File: src/rtl/gray_btn_counter_ctrl.sv
// gray_btn_counter_ctrl: debounced push-button sequencer for an N-bit Gray/binary counter
module gray_btn_counter_ctrl #(
  parameter int WIDTH = 4,
  parameter int DEBOUNCE_CYCLES = 4,
  parameter int AUTO_DIV = 8
) (
  input  logic             clk,
  input  logic             rst,
  input  logic             btn_up,
  input  logic             btn_down,
  input  logic             btn_clr,
  input  logic             btn_auto,
  output logic [WIDTH-1:0] gray_out,
  output logic [WIDTH-1:0] bin_out,
  output logic             auto_mode,
  output logic             step_pulse,
  output logic             wrap
);
  localparam int CW = $clog2(DEBOUNCE_CYCLES + 1);
  localparam int PW = $clog2(AUTO_DIV);
  localparam logic [CW-1:0] DB_TC = CW'(DEBOUNCE_CYCLES - 1);
  localparam logic [PW-1:0] PRE_TC = PW'(AUTO_DIV - 1);
  typedef enum logic {MANUAL, AUTO} state_t;
  state_t state, state_nxt;
  logic [3:0] raw, lvl, hist, rise;
  logic [CW-1:0] cnt [4];
  logic [PW-1:0] pre, pre_nxt;
  logic [WIDTH-1:0] bin_nxt;
  logic step_nxt, wrap_nxt;
  // bit order doubles as priority order: clr, up, down, auto
  assign raw = {btn_auto, btn_down, btn_up, btn_clr};
  assign rise = lvl & ~hist;
  assign auto_mode = (state == AUTO);
  // debounce each button independently and keep one cycle of level history for edge detection
  always_ff @(posedge clk) begin
    if (rst) begin
      lvl <= '0;
      hist <= '0;
      for (int k = 0; k < 4; k++) cnt[k] <= '0;
    end else begin
      hist <= lvl;
      for (int k = 0; k < 4; k++) begin
        if (raw[k] == lvl[k]) cnt[k] <= '0;
        else if (cnt[k] == DB_TC) begin
          lvl[k] <= ~lvl[k];
          cnt[k] <= '0;
        end else cnt[k] <= cnt[k] + CW'(1);
      end
    end
  end
  // fixed-priority arbitration, mode transitions and prescaler; manual requests preempt an auto tick
  always_comb begin
    state_nxt = state;
    bin_nxt = bin_out;
    pre_nxt = pre;
    step_nxt = 1'b0;
    wrap_nxt = 1'b0;
    if (rise[0]) begin
      bin_nxt = '0;
      step_nxt = |bin_out;
      state_nxt = MANUAL;
      pre_nxt = '0;
    end else if (rise[1] || rise[2]) begin
      bin_nxt = rise[1] ? bin_out + WIDTH'(1) : bin_out - WIDTH'(1);
      step_nxt = 1'b1;
      wrap_nxt = rise[1] ? &bin_out : ~|bin_out;
      pre_nxt = '0;
    end else if (rise[3]) begin
      state_nxt = (state == AUTO) ? MANUAL : AUTO;
      pre_nxt = '0;
    end else if (state == AUTO) begin
      step_nxt = (pre == PRE_TC);
      bin_nxt = step_nxt ? bin_out + WIDTH'(1) : bin_out;
      wrap_nxt = step_nxt & (&bin_out);
      pre_nxt = step_nxt ? '0 : pre + PW'(1);
    end
  end
  // mode state register
  always_ff @(posedge clk) begin
    if (rst) state <= MANUAL;
    else state <= state_nxt;
  end
  // counter outputs; Gray code comes from the next binary value so both update on the same edge
  always_ff @(posedge clk) begin
    if (rst) begin
      bin_out <= '0;
      gray_out <= '0;
      pre <= '0;
      step_pulse <= 1'b0;
      wrap <= 1'b0;
    end else begin
      bin_out <= bin_nxt;
      gray_out <= bin_nxt ^ (bin_nxt >> 1);
      pre <= pre_nxt;
      step_pulse <= step_nxt;
      wrap <= wrap_nxt;
    end
  end
endmodule

File: config.mk
export PLATFORM = asap7
export DESIGN_NAME = gray_btn_counter_ctrl
export DESIGN_NICKNAME = d
export VERILOG_FILES = /design/src/rtl/gray_btn_counter_ctrl.sv
export SDC_FILE = /design/constraint.sdc
export NUM_CORES = 1
export LEC_CHECK = 0
export ABC_AREA = 1
export BUFFER_PORTS_ARGS = -buffer_cell BUFx2_ASAP7_75t_R
export CORE_MARGIN = 1
export CORE_UTILIZATION = 41
export CORNER = WC
export CTS_CLUSTER_DIAMETER = 50
export DETAILED_ROUTE_END_ITERATION = 6
export PLACE_DENSITY = 0.67
export SETUP_SLACK_MARGIN = 20.0
export SLEW_MARGIN = 40
export SYNTH_ARGS = -nofsm -noshare
export SYNTH_HDL_FRONTEND = slang
export SYNTH_SLANG_ARGS = --single-unit
File: constraint.sdc
# times in ps, capacitances in fF
create_clock -name clk -period 1027 [get_ports clk]
set_input_delay 102.7 -clock clk [delete_from_list [all_inputs] [get_ports clk]]
set_output_delay 102.7 -clock clk [all_outputs]
set_load 5 [all_outputs]
==> run summary, run 1 <==
The switching part of the total power is 25.6%, and the final-report setup violation count is 0. The total via count in the routed design came out at 1458. The number of hold buffers added after CTS was 0.

Setup repair after global routing left no endpoint under its margin. Average footprint of a synthesized cell: 0.126 sq um. Counting along the longest clock path gives a buffer depth of 2. The logs give 206 for the number of nets produced by synthesis and 0.518 for the weighted congestion reported at the end of routability-driven placement. On the worst path, the slowest cell contributes a delay of 113 ps.

Buffers added to address setup during post-CTS repair amount to 0. Counting flops and latches in the post-synthesis netlist gives 33. In this run, distinct cell masters in the synthesized netlist total 28.

The tools report the final hold violation count as 0. The flow ran to the end, and the final reports show no timing, DRC or antenna violations. After detailed routing, the number of remaining DRC violations is 0. Global routing consumed, over all layers together, 4.49% of the routing resources. Entering global routing, the biggest net connects 11 pins.

The worst setup path is of the flip-flop to output pin kind. The area added between synthesis and finish works out to 11.3%. The total grt overflow was 0; the transition time at the pin with the least slew margin was 119 ps.

The worst hold path belongs to the class input pin to flip-flop. At the end of the flow, the number of nets in the layout was 222. The run gives 570 um as the wire length of the first global-routing pass. Subtracting the final worst setup slack from the clock period gives 421 ps.

The worst setup path is captured at an output pin. For this design the static power due to leakage is 346 nW. Registers take 9.62 sq um.

TritonCTS built the clock tree. The internal portion of the total power is 40.9 uW. The core region is 58.8 sq um. For this design the ratio of total power to cell area is 1980 mW/mm^2. For the wire length after detailed routing, the log shows 320 um.

The count of antenna diodes in the layout was 0. Worst-case vdd ir drop: 0.000495 V. The data arrival at the endpoint of the critical path was 319 ps; the level count of the clock H-tree was 2. For the number of clock sinks, the log shows 33. Worst slew margin relative to its limit: 62.7%. The detail route stage leaves a number of antenna-violating nets equal to 0. Counting the fill cells in the layout gives 301. The logs give 25.1 sq um for the summed instance area of the synthesized netlist and 0 for the count of final max-slew check failures.

Along the worst path, the maximum fanout reaches 6. Of the synthesized area, sequential elements account for 38.3%. The first routing iteration left 7 violations. In this run the cell area measured after placement is 27.3 sq um. The tool flagged a number of max-cap violations equal to 0. The master of the slowest instance on the critical path is DFFHQNx1. At the later pin of the worst-skew pair, clock insertion delay measures 76 ps. Based on the critical path, the design can be clocked at up to 2.37 GHz. In the final layout, the share of cells above drive strength 1 is 24.5%. The average routed wire per standard cell works out to 1.18 um. The area occupied by multi-input gates was 13.0 sq um; the total negative setup slack was 0 ps. The clock-pin slew on the worst setup and hold paths works out to 49 ps. Dividing the detail-routed via count by the number of cells gives 5.36. With fillers left out, the area of the finished cells amounts to 27.9 sq um.

The number of detailed-routing iterations run before antenna repair is 2. The count of port buffers added during placement was 16; the initial core utilization was 42.7%. Part of the total power dissipated in sequential elements: 57.2%.

Per report_power, the combinational group accounts for 11.8% of the total. Across the routed clock network, the largest skew measured is 7.84 ps. The final instance count without filler cells was 272. The clock network burns 31.0% of the power. After layout, the worst path uses 41.0% of the clock period. The die span in x works out to 9.83 um. The root buffer cell was BUFx2. Detailed placement ended at an HPWL of 264 um. For the number of warning messages in the yosys log, the log shows 1. Measured along the y axis, the die boundary spans 9.83 um.

The cell count after synthesis came out at 200. Walking the worst path, the cells encountered are INVx1 > BUFx2. The tools report the I/O pin total as 17. The run gives 1439 as the via count of the first global-routing pass. The net switching power figure is 14.2 uW, and the number of instances resized during post-cts repair is 0. Buffers inserted during clock tree synthesis total 5.

Data on the critical path is required at its endpoint by 924 ps. The worst setup path is launched from a flip-flop. The floorplan row count was 28; the die outline area was 96.5 sq um. Counting tap cells, the placed design contains a total of 265 instances.
-- layout by cell type, fill, tap and decap left out, drive strengths merged, types with 2 or more instances in the layout --
cell / n
XNOR2: 2
AOI21: 9
AND2: 6
BUF: 22
AND3: 9
AO21: 10
OAI21: 9
OA211: 4
OR3: 5
NAND3: 8
OA21: 2
OR2: 2
DFFHQN: 33
INV: 43
XOR2: 4
NOR3: 3
NOR2: 24
NAND2: 19
-- critical path, delay by kind of cell, from the launching register on --
kind,cells,cell delay (ps)
DFF,1,113
buffers and inverters,2,130
-- cell type report --
cell class,count,area share (%)
well taps,56,5.85
clock inverters,1,0.261
repair buffers,16,4.18
multi-input cells,118,46.4
inverters,42,6.84
clock buffers,6,2.04
flip-flops and latches,33,34.4
-- cells by family (layout without fill, tap and decap cells) --
| group | after synthesis | after routing | share of synthesized area, % |
|---|---|---|---|
| compound gates | 36 | 36 | 15.9 |
| xor+xnor | 6 | 6 | 3.83 |
| buf+inv | 49 | 65 | 10.0 |
| flops | 33 | 33 | 38.3 |
| simple gates | 76 | 76 | 31.9 |
-- final timing paths --
check,from,to,slack (ps),cells past startpoint
max reg2reg,lvl[2]$_SDFFE_PP0P_,gray_out[0]$_SDFF_PP0_,610,10
min,rst,hist[0]$_SDFF_PP0_,60,2
max,gray_out[3]$_SDFF_PP0_,gray_out[3],606,2
min reg2reg,cnt[0][0]$_SDFF_PN0_,cnt[0][1]$_SDFF_PN0_,78,1
-- through the flow --
stage          worst slack [ps]  utilization [%]  power, mW  hold slack (ps)
2_1_floorplan               639                -     0.0386             77.2
3_3_place_gp                616             46.4     0.0395             79.2
5_1_grt                     589             47.5     0.0570             55.5
3_5_place_dp                617             46.4     0.0396             79.4
6_report                    606             47.5     0.0554             60.2
4_1_cts                     599             47.5     0.0559             58.1
-- sequential cells by signal, indices dropped and copies added, names as in the netlist --
signal	count
cnt	12
lvl	4
step_pulse	1
pre	3
hist	4
bin_out	3
auto_mode	1
gray_out	4
wrap	1
-- per-layer routing --
metal | vias up | global-route usage [%] | wire (um)
M7 | - | 0 | 0
M6 | 0 | 0 | 0
M5 | 0 | 1.91 | 9
M2 | 758 | 10.5 | 148
M4 | 11 | 1.71 | 18
M1 | 649 | - | -
M3 | 40 | 8.01 | 143
-- cells in the mapped netlist --
library cell	number	share of area, %
AND2x2	4	1.4
NAND2x1	15	5.2
INVx2	1	0.23
OA211x2	4	1.9
OAI22x1	1	0.58
NOR3x1	3	1.9
OA21x2	2	0.81
AND2x4	1	0.58
XNOR2x2	2	1.3
AOI21x1	9	4.2
NOR2x2	3	1.7
BUFx3	1	0.35
INVx3	2	0.58
OR2x2	2	0.70
INVx1	39	6.8
AO21x1	10	3.5
DFFHQNx1	33	38
NAND3x1	8	5.1
NOR2x1	21	7.3
NAND2x2	4	2.3
OR3x1	5	1.7
BUFx2	4	1.2
AND3x1	9	3.1
XOR2x2	4	2.6
AND2x6	1	0.70
OAI21x1	9	4.2
AOI221x1	1	0.81
BUFx4f	2	0.93
-- power by group through the flow --
stage          clock network (mW)  logic, mW  registers [mW]
4_1_cts                    0.0176    0.00659          0.0317
6_report                   0.0172    0.00652          0.0317
3_5_place_dp                    0    0.00658          0.0330
5_1_grt                    0.0184    0.00688          0.0317
3_3_place_gp                    0    0.00658          0.0330
2_1_floorplan                   0    0.00582          0.0328
Note: power is estimated with default switching activity, not from simulation.
==> inputs of run 2 (changes only) <==
--- a/config.mk
+++ b/config.mk
@@ -5,14 +5,14 @@
 export SDC_FILE = /design/constraint.sdc
 export NUM_CORES = 1
 export LEC_CHECK = 0
-export ABC_AREA = 1
+export ABC_AREA = 0
 export BUFFER_PORTS_ARGS = -buffer_cell BUFx2_ASAP7_75t_R
 export CORE_MARGIN = 1
 export CORE_UTILIZATION = 41
 export CORNER = WC
 export CTS_CLUSTER_DIAMETER = 50
 export DETAILED_ROUTE_END_ITERATION = 6
-export PLACE_DENSITY = 0.67
+export PLACE_DENSITY = 0.7
 export SETUP_SLACK_MARGIN = 20.0
 export SLEW_MARGIN = 40
 export SYNTH_ARGS = -nofsm -noshare
==> constraint.sdc (replaced) <==
# times in ps, capacitances in fF
create_clock -name clk -period 350 [get_ports clk]
set_input_delay 35 -clock clk [delete_from_list [all_inputs] [get_ports clk]]
set_output_delay 35 -clock clk [all_outputs]
set_load 5 [all_outputs]
==> run summary, run 2 <==
The level count of the clock H-tree was 2 (unchanged). Library cell with the largest summed area after synthesis: DFFHQNx1 (unchanged). The number of detailed-routing iterations run before antenna repair is 4 (was 2), and the maximum fanout encountered on the critical timing path is 3 (was 6). Number of filler instances in the final layout: 273 (was 301).

The cell type group with the largest total delay on the critical path is compound AO/OA/AOI/OAI gates (was buffers and inverters). The ratio of cells with drive above 1 in the final layout is 52.8% (was 24.5%). Most area-consuming cells after synthesis: DFFHQNx1 42%, XNOR2x2 7.0%, AND3x1 5.7%, OA211x2 5.1%, AND2x2 5.0% (was DFFHQNx1 38%, NOR2x1 7.3%, INVx1 6.8%, NAND2x1 5.2%, NAND3x1 5.1%).

The worst-case vdd ir drop was 0.00176 V (was 0.000495 V). The area share of the largest cell type after synthesis was 42.1% (was 38.3%). The final hold violation count was 0 (unchanged).

The tools report the worst-skew pair later-pin latency as 81 ps (was 76 ps). Top library cells by usage in the layout, fill and taps aside: 53 x BUFx2, 33 x DFFHQNx1, 17 x INVx1, 15 x AND3x1, 13 x BUFx3 (was 39 x INVx1, 33 x DFFHQNx1, 21 x NOR2x1, 21 x BUFx2, 15 x NAND2x1). The tools report the data arrival at the endpoint of the critical path as 499 ps (was 319 ps). The tools report the count of antenna diodes in the layout as 0 (unchanged). For the remaining antenna violation count after routing, the log shows 0 (unchanged).

The average routed wire per standard cell came out at 1.23 um (was 1.18 um). The library cell with the highest instance count after synthesis is DFFHQNx1 (was INVx1). Weighted congestion reported at the end of routability-driven placement: 0.512 (was 0.518). Die outline area: 89.6 sq um (was 96.5 sq um).

The summed instance area of the synthesized netlist is 22.9 sq um (was 25.1 sq um), and the number of nets in the layout is 236 (was 222). The total negative setup slack was -415 ps (was 0 ps). The wire length after detailed routing is 351 um (was 320 um), and the clock-pin slew on the worst setup and hold paths is 58 ps (was 49 ps).

Setup repair after global routing could not meet its margin everywhere. The count of distinct cell types in the synthesized netlist is 22 (was 28). The startpoint-to-endpoint class of the critical path was flip-flop to flip-flop (was flip-flop to output pin). For the total grt overflow, the log shows 0 (unchanged).

The number of warning messages in the yosys log was 1 (unchanged); the average footprint of a synthesized cell was 0.132 sq um (was 0.126 sq um). The wire length of the first global-routing pass was 584 um (was 570 um); the biggest cell delay along the critical path was 91 ps (was 113 ps). Register bank with the most flops: cnt (unchanged).

The count of port buffers added during placement is 16 (unchanged). The floorplan row count is 27 (was 28), and the post-synthesis sequential area ratio is 42.1% (was 38.3%). The transition time at the pin with the least slew margin works out to 147 ps (was 119 ps). The checks that failed: negative setup slack.

The placed wire-length estimate after detailed placement was 276 um (was 264 um). The number of nets produced by synthesis is 179 (was 206), and the via count of the first global-routing pass is 1432 (was 1439). Number of buffers created by CTS: 5 (unchanged). For the pin count of the biggest net entering global routing, the log shows 17 (was 11). The category of the worst setup path capture point was a flip-flop (was an output pin). The worst setup skew after layout is 9.57 ps (was 7.84 ps).

The tools report the I/O pin total as 17 (unchanged). The tools report the number of maximum-capacitance constraint violations as 0 (unchanged). Most common cell after layout, fill and taps aside: BUFx2 (was INVx1). For the count of final max-slew check failures, the log shows 0 (unchanged). The utilization of the core after routing was 55.3% (was 47.5%). The tools report the root buffer cell as BUFx2 (unchanged). Hold slack: 22.8 ps (was 60.2 ps). Buffer depth of the longest clock path: 2 (unchanged).

The count of cells along the worst hold path is 3 (was 2). The standard cell core area came out at 53.9 sq um (was 58.8 sq um). The height of the die was 9.47 um (was 9.83 um).

The post-route DRC violation count is 0 (unchanged), and the final-report setup violation count is 9 (was 0). Worst path required time: 428 ps (was 924 ps). The predominant post-synthesis flop cell is DFFHQNx1 (unchanged). Number of logic stages on the critical path including buffering: 6 (was 2). The average vias per placed instance works out to 5.48 (was 5.36). The area added between synthesis and finish is 30.6% (was 11.3%).

The worst path needs 420 ps of the cycle, external delays included. The flow ran to the end, but the final reports show violations. Worst slew margin relative to its limit: 54.1% (was 62.7%). The die span in x came out at 9.47 um (was 9.83 um). The master of the slowest instance on the critical path was DFFHQNx1 (unchanged).

The number of DRC markers after the initial detailed-route iteration was 19 (was 7). The synthesis-stage register bit count was 33 (unchanged); the count of buffer and inverter cells on the critical path was 0 (was 2). Total track usage: 5.11% (was 4.49%). For the synthesized instance count, the log shows 173 (was 200). The number of clock sinks was 33 (unchanged); the total design power was 180 uW (was 55.4 uW).

TritonCTS built the clock tree. The run gives -70.4 ps (was 606 ps) as the final setup slack of the worst path. Cell Chain, Critical Path: OR4x2 > AO21x1 > OR4x1 > AO221x1 > OA211x2 > AO21x2 (was INVx1 > BUFx2). The power density of the placed cells came out at 6040 mW/mm^2 (was 1980 mW/mm^2). The leakage power was 446 nW (was 346 nW); the depth of the worst register-to-register path was 6 (was 10).

For the initial core utilization, the log shows 42.4% (was 42.7%). The maximum operating frequency was 2.38 GHz; the post-route clock period utilization was 120%. The run gives 1563 (was 1458) as the total via count in the routed design. Commonest cells in the synthesized netlist: 33 x DFFHQNx1, 22 x INVx1, 15 x AND3x1, 14 x BUFx2, 13 x AND2x2 (was 39 x INVx1, 33 x DFFHQNx1, 21 x NOR2x1, 15 x NAND2x1, 10 x AO21x1). The flip-flop count of the largest register after layout is 12 (unchanged). The path type of the worst min-delay path is input pin to flip-flop (unchanged). Launching element type of the critical path: a flip-flop (unchanged).

The post-synthesis async set-or-reset flop share works out to 0% (unchanged).
run 2: changes by cell type after synthesis, sizes merged, moves of 7 or more:
cell / previous run / this run
INV: 42 / 22
NOR2: 24 / 11
NAND2: 19 / 10
NAND3: 8 / 0
XNOR2: 2 / 10
AND2: 6 / 13
BUF: 7 / 14
OAI21: 9 / 2
run 2: final cells by class:
class,instances,area [sq um],share of cell area [%]
Clock buffer,6,0.802,2.69
Clock inverter,2,0.175,0.586
Inverter,22,1.04,3.47
Multi-Input combinational cell,104,11.4,38.3
Sequential cell,33,9.62,32.2
Tap cell,54,1.57,5.28
Timing Repair Buffer,64,5.19,17.4
run 2: repair_timing:
action	CTS	global route
hold endpoints to repair	9	1
hold buffers	5	1
setup buffers	4	4
resized for setup	17	9
pin swaps	6	4
endpoints found under the setup margin	13	16
run 2: worst reg2reg max path, stage by stage, from the launching register on:
cell,delay (ps)
DFFHQNx1,91
OR4x2,75
AO21x1,41
OR4x1,56
AO221x1,56
OA211x2,60
AO21x2,39
run 2: worst paths after layout:
kind / startpoint / to / slack (ps)
worst min register to register: cnt[1][0]$_SDFF_PN0_ / cnt[1][0]$_SDFF_PN0_ / 98
worst max register to register: auto_mode$_SDFFE_PP0P_ / gray_out[2]$_SDFF_PP0_ / -70
worst min-delay path: btn_down / lvl[2]$_SDFFE_PP0P_ / 23
worst max-delay path: auto_mode$_SDFFE_PP0P_ / gray_out[2]$_SDFF_PP0_ / -70
run 2: where the power goes:
group	switching, mW	internal (mW)	leakage, nW
Clock	0.0331	0.0364	17.4
Combinational	0.00807	0.0107	344
Sequential	0.00162	0.0899	84.5
run 2: logic make-up after synthesis:
logic type                count (synthesis)  synth area share (%)
and+or+nand+nor                          60                  23.2
DFF                                      33                  42.1
buffers and inverters                    36                  8.67
xor gates and xnor gates                 15                  10.5
AOI/OAI and AO/OA                        29                  15.5
run 2: layer usage:
metal / global-route usage [%] / wire length, um
M4: 2.27 / 26
M6: 0 / 0
M3: 9.99 / 163
M7: 0 / 0
M5: 1.79 / 9
M2: 10.9 / 151
run 2: through the flow:
stage               setup WS (ps)  instances  area, sq um
floorplan                   -82.9        173         22.9
global placement            -59.5        264         27.2
detailed placement          -63.1        264         27.2
CTS                         -72.3        281         29.4
global route                -80.1        285         29.8
finish                      -70.4        285         29.8
==> inputs of run 3 (changes only) <==
--- a/config.mk
+++ b/config.mk
@@ -12,9 +12,9 @@
 export CORNER = WC
 export CTS_CLUSTER_DIAMETER = 50
 export DETAILED_ROUTE_END_ITERATION = 6
-export PLACE_DENSITY = 0.7
+export PLACE_DENSITY = 0.68
 export SETUP_SLACK_MARGIN = 20.0
-export SLEW_MARGIN = 40
+export SLEW_MARGIN = 15
 export SYNTH_ARGS = -nofsm -noshare
 export SYNTH_HDL_FRONTEND = slang
 export SYNTH_SLANG_ARGS = --single-unit
==> constraint.sdc (replaced) <==
# times in ps, capacitances in fF
create_clock -name clk -period 440 [get_ports clk]
set_input_delay 44 -clock clk [delete_from_list [all_inputs] [get_ports clk]]
set_output_delay 44 -clock clk [all_outputs]
set_load 5 [all_outputs]
==> run summary, run 3 (synthesized netlist as in run 2, its figures left out) <==
The die span in x works out to 9.47 um (unchanged). The tools report the maximum operating frequency as 2.36 GHz (was 2.38 GHz). Top library cells by usage in the layout, fill and taps aside: 35 x BUFx2, 33 x DFFHQNx1, 22 x INVx1, 15 x AND3x1, 13 x AND2x2 (was 53 x BUFx2, 33 x DFFHQNx1, 17 x INVx1, 15 x AND3x1, 13 x BUFx3). The pre-CTS worst setup slack was 26.3 ps (was -63.1 ps); the average routed wire per standard cell was 1.34 um (was 1.23 um).

The tools report the weighted congestion reported at the end of routability-driven placement as 0.547 (was 0.512). The number of nets in the layout is 201 (was 236). The run gives 0 (was 9) as the final-report setup violation count.

The floorplan row count was 27 (unchanged). Post-route DRC violation count: 0 (unchanged). Level count of the clock H-tree: 2 (unchanged). The logs give 53.9 sq um (unchanged) for the standard cell core area and 0 ps (was -415 ps) for the total negative setup slack.

The hold slack is 14.5 ps (was 22.8 ps), and the post-route minimum period is 424 ps (was 420 ps). The run gives 16 ps (was -70 ps) as the reg2reg setup slack. The worst-skew pair later-pin latency is 75 ps (was 81 ps), and the post-route clock period utilization is 96.4% (was 120%).

Most common cell after layout, fill and taps aside: BUFx2 (unchanged). The via count of the first global-routing pass is 1392 (was 1432). Setup repair after global routing could not meet its margin everywhere.

The tools report the I/O pin total as 17 (unchanged). TritonCTS built the clock tree. The root buffer cell was BUFx2 (unchanged).

The tools report the category of the worst setup path capture point as a flip-flop (unchanged). The run finished with clean final reports. For the final setup slack of the worst path, the log shows 15.8 ps (was -70.4 ps).

The path type of the worst min-delay path is input pin to flip-flop (unchanged). Flip-flop count of the largest register after layout: 12 (unchanged). For the placed wire-length estimate after detailed placement, the log shows 259 um (was 276 um). The tools report the number of maximum-capacitance constraint violations as 0 (unchanged). The logs give 5 (unchanged) for the number of buffers created by CTS and 5.09% (was 5.11%) for the total track usage. The tools report the leakage power as 346 nW (was 446 nW). The data arrival at the endpoint of the critical path was 498 ps (was 499 ps). The logs give 26.4 sq um (was 29.8 sq um) for the cell area after layout and 89.6 sq um (unchanged) for the die outline area. The tools report the count of antenna diodes in the layout as 0 (unchanged). The worst setup skew after layout is 7.07 ps (was 9.57 ps). Startpoint-to-endpoint class of the critical path: flip-flop to flip-flop (unchanged). The power density of the placed cells is 5070 mW/mm^2 (was 6040 mW/mm^2). The buffer depth of the longest clock path was 2 (unchanged); the average vias per placed instance was 6.00 (was 5.48). The clock-pin slew on the worst setup and hold paths is 48 ps (was 58 ps), and the final hold violation count is 0 (unchanged). The register bank with the most flops is cnt (unchanged). For the total via count in the routed design, the log shows 1501 (was 1563). The count of final max-slew check failures was 0 (unchanged); the ratio of cells with drive above 1 in the final layout was 40.3% (was 52.8%). The pin count of the biggest net entering global routing was 17 (unchanged); the transition time at the pin with the least slew margin was 148 ps (was 147 ps). The number of DRC markers after the initial detailed-route iteration is 22 (was 19), and the worst-case vdd ir drop is 0.000923 V (was 0.00176 V). The launching element type of the critical path is a flip-flop (unchanged). Initial core utilization: 42.4% (unchanged). The area added between synthesis and finish came out at 15.4% (was 30.6%). The area after detailed placement came out at 25.3 sq um (was 27.2 sq um). Wire length of the first global-routing pass: 575 um (was 584 um). The number of clock sinks is 33 (unchanged). Height of the die: 9.47 um (unchanged). The remaining antenna violation count after routing was 0 (unchanged); the worst slew margin relative to its limit was 53.6% (was 54.1%).

The tools report the number of detailed-routing iterations run before antenna repair as 3 (was 4). The count of port buffers added during placement is 16 (unchanged). The wire length after detailed routing came out at 335 um (was 351 um). Total grt overflow: 0 (unchanged). The worst path required time came out at 513 ps (was 428 ps).

The maximum fanout encountered on the critical timing path was 3 (unchanged).
run 3: changes by cell type in the layout (fill, tap and decap cells not counted), moves of 5 or more:
cell / delta
BUFx3: -13
INVx2: -5
BUFx2: -18
INVx1: +5
run 3: path summary, 6_finish.rpt:
path         depth (start not counted)                     end                 start
min reg2reg                          1    cnt[2][0]$_SDFF_PN0_  cnt[2][0]$_SDFF_PN0_
max reg2reg                          6  gray_out[2]$_SDFF_PP0_   pre[1]$_SDFFE_PP0P_
max                                  6  gray_out[2]$_SDFF_PP0_   pre[1]$_SDFFE_PP0P_
min                                  2     lvl[2]$_SDFFE_PP0P_              btn_down
run 3: critical path, cell delays in order, from the launching register on:
cell,delay [ps]
DFFHQNx1,92
OR4x2,75
AO21x1,40
OR4x1,59
AO221x1,57
OA211x2,60
AO21x2,39
run 3: per-stage QoR:
| stage | power [mW] | utilization (%) | cells |
|---|---|---|---|
| 2_1_floorplan | 0.0863 | - | 173 |
| 5_1_grt | 0.137 | 48.9 | 250 |
| 3_3_place_gp | 0.0881 | 46.9 | 239 |
| 3_5_place_dp | 0.0884 | 46.9 | 239 |
| 6_report | 0.134 | 48.9 | 250 |
| 4_1_cts | 0.135 | 48.8 | 249 |
run 3: repair_timing:
action | 4_1_cts | 5_1_grt
hold buffers | 1 | 0
setup endpoints to repair | 1 | 1
resized for setup | 0 | 0
endpoints found under the hold margin | 4 | 0
setup buffers | 1 | 1
run 3: metal layers:
layer,global-route usage (%),wire length (um),up-vias
M4,2.45,30,14
M5,2.22,11,0
M1,-,-,610
M7,0,0,-
M2,10.3,124,790
M6,0,0,0
M3,9.91,169,87
run 3: cell type report:
cell class,instances,area (sq um)
well taps,54,1.57
clock buffers,8,0.846
multi-input cells,104,11.3
flip-flops and latches,33,9.62
inverters,22,0.962
fillers,279,27.6
repair buffers,29,2.11
run 3: where the power goes:
part / switching [mW] / total [mW] / leakage, nW / internal, mW
clock: 0.0227 / 0.0483 / 14.1 / 0.0256
combinational: 0.00576 / 0.0124 / 248 / 0.00644
sequential: 0.00137 / 0.0730 / 84.5 / 0.0716
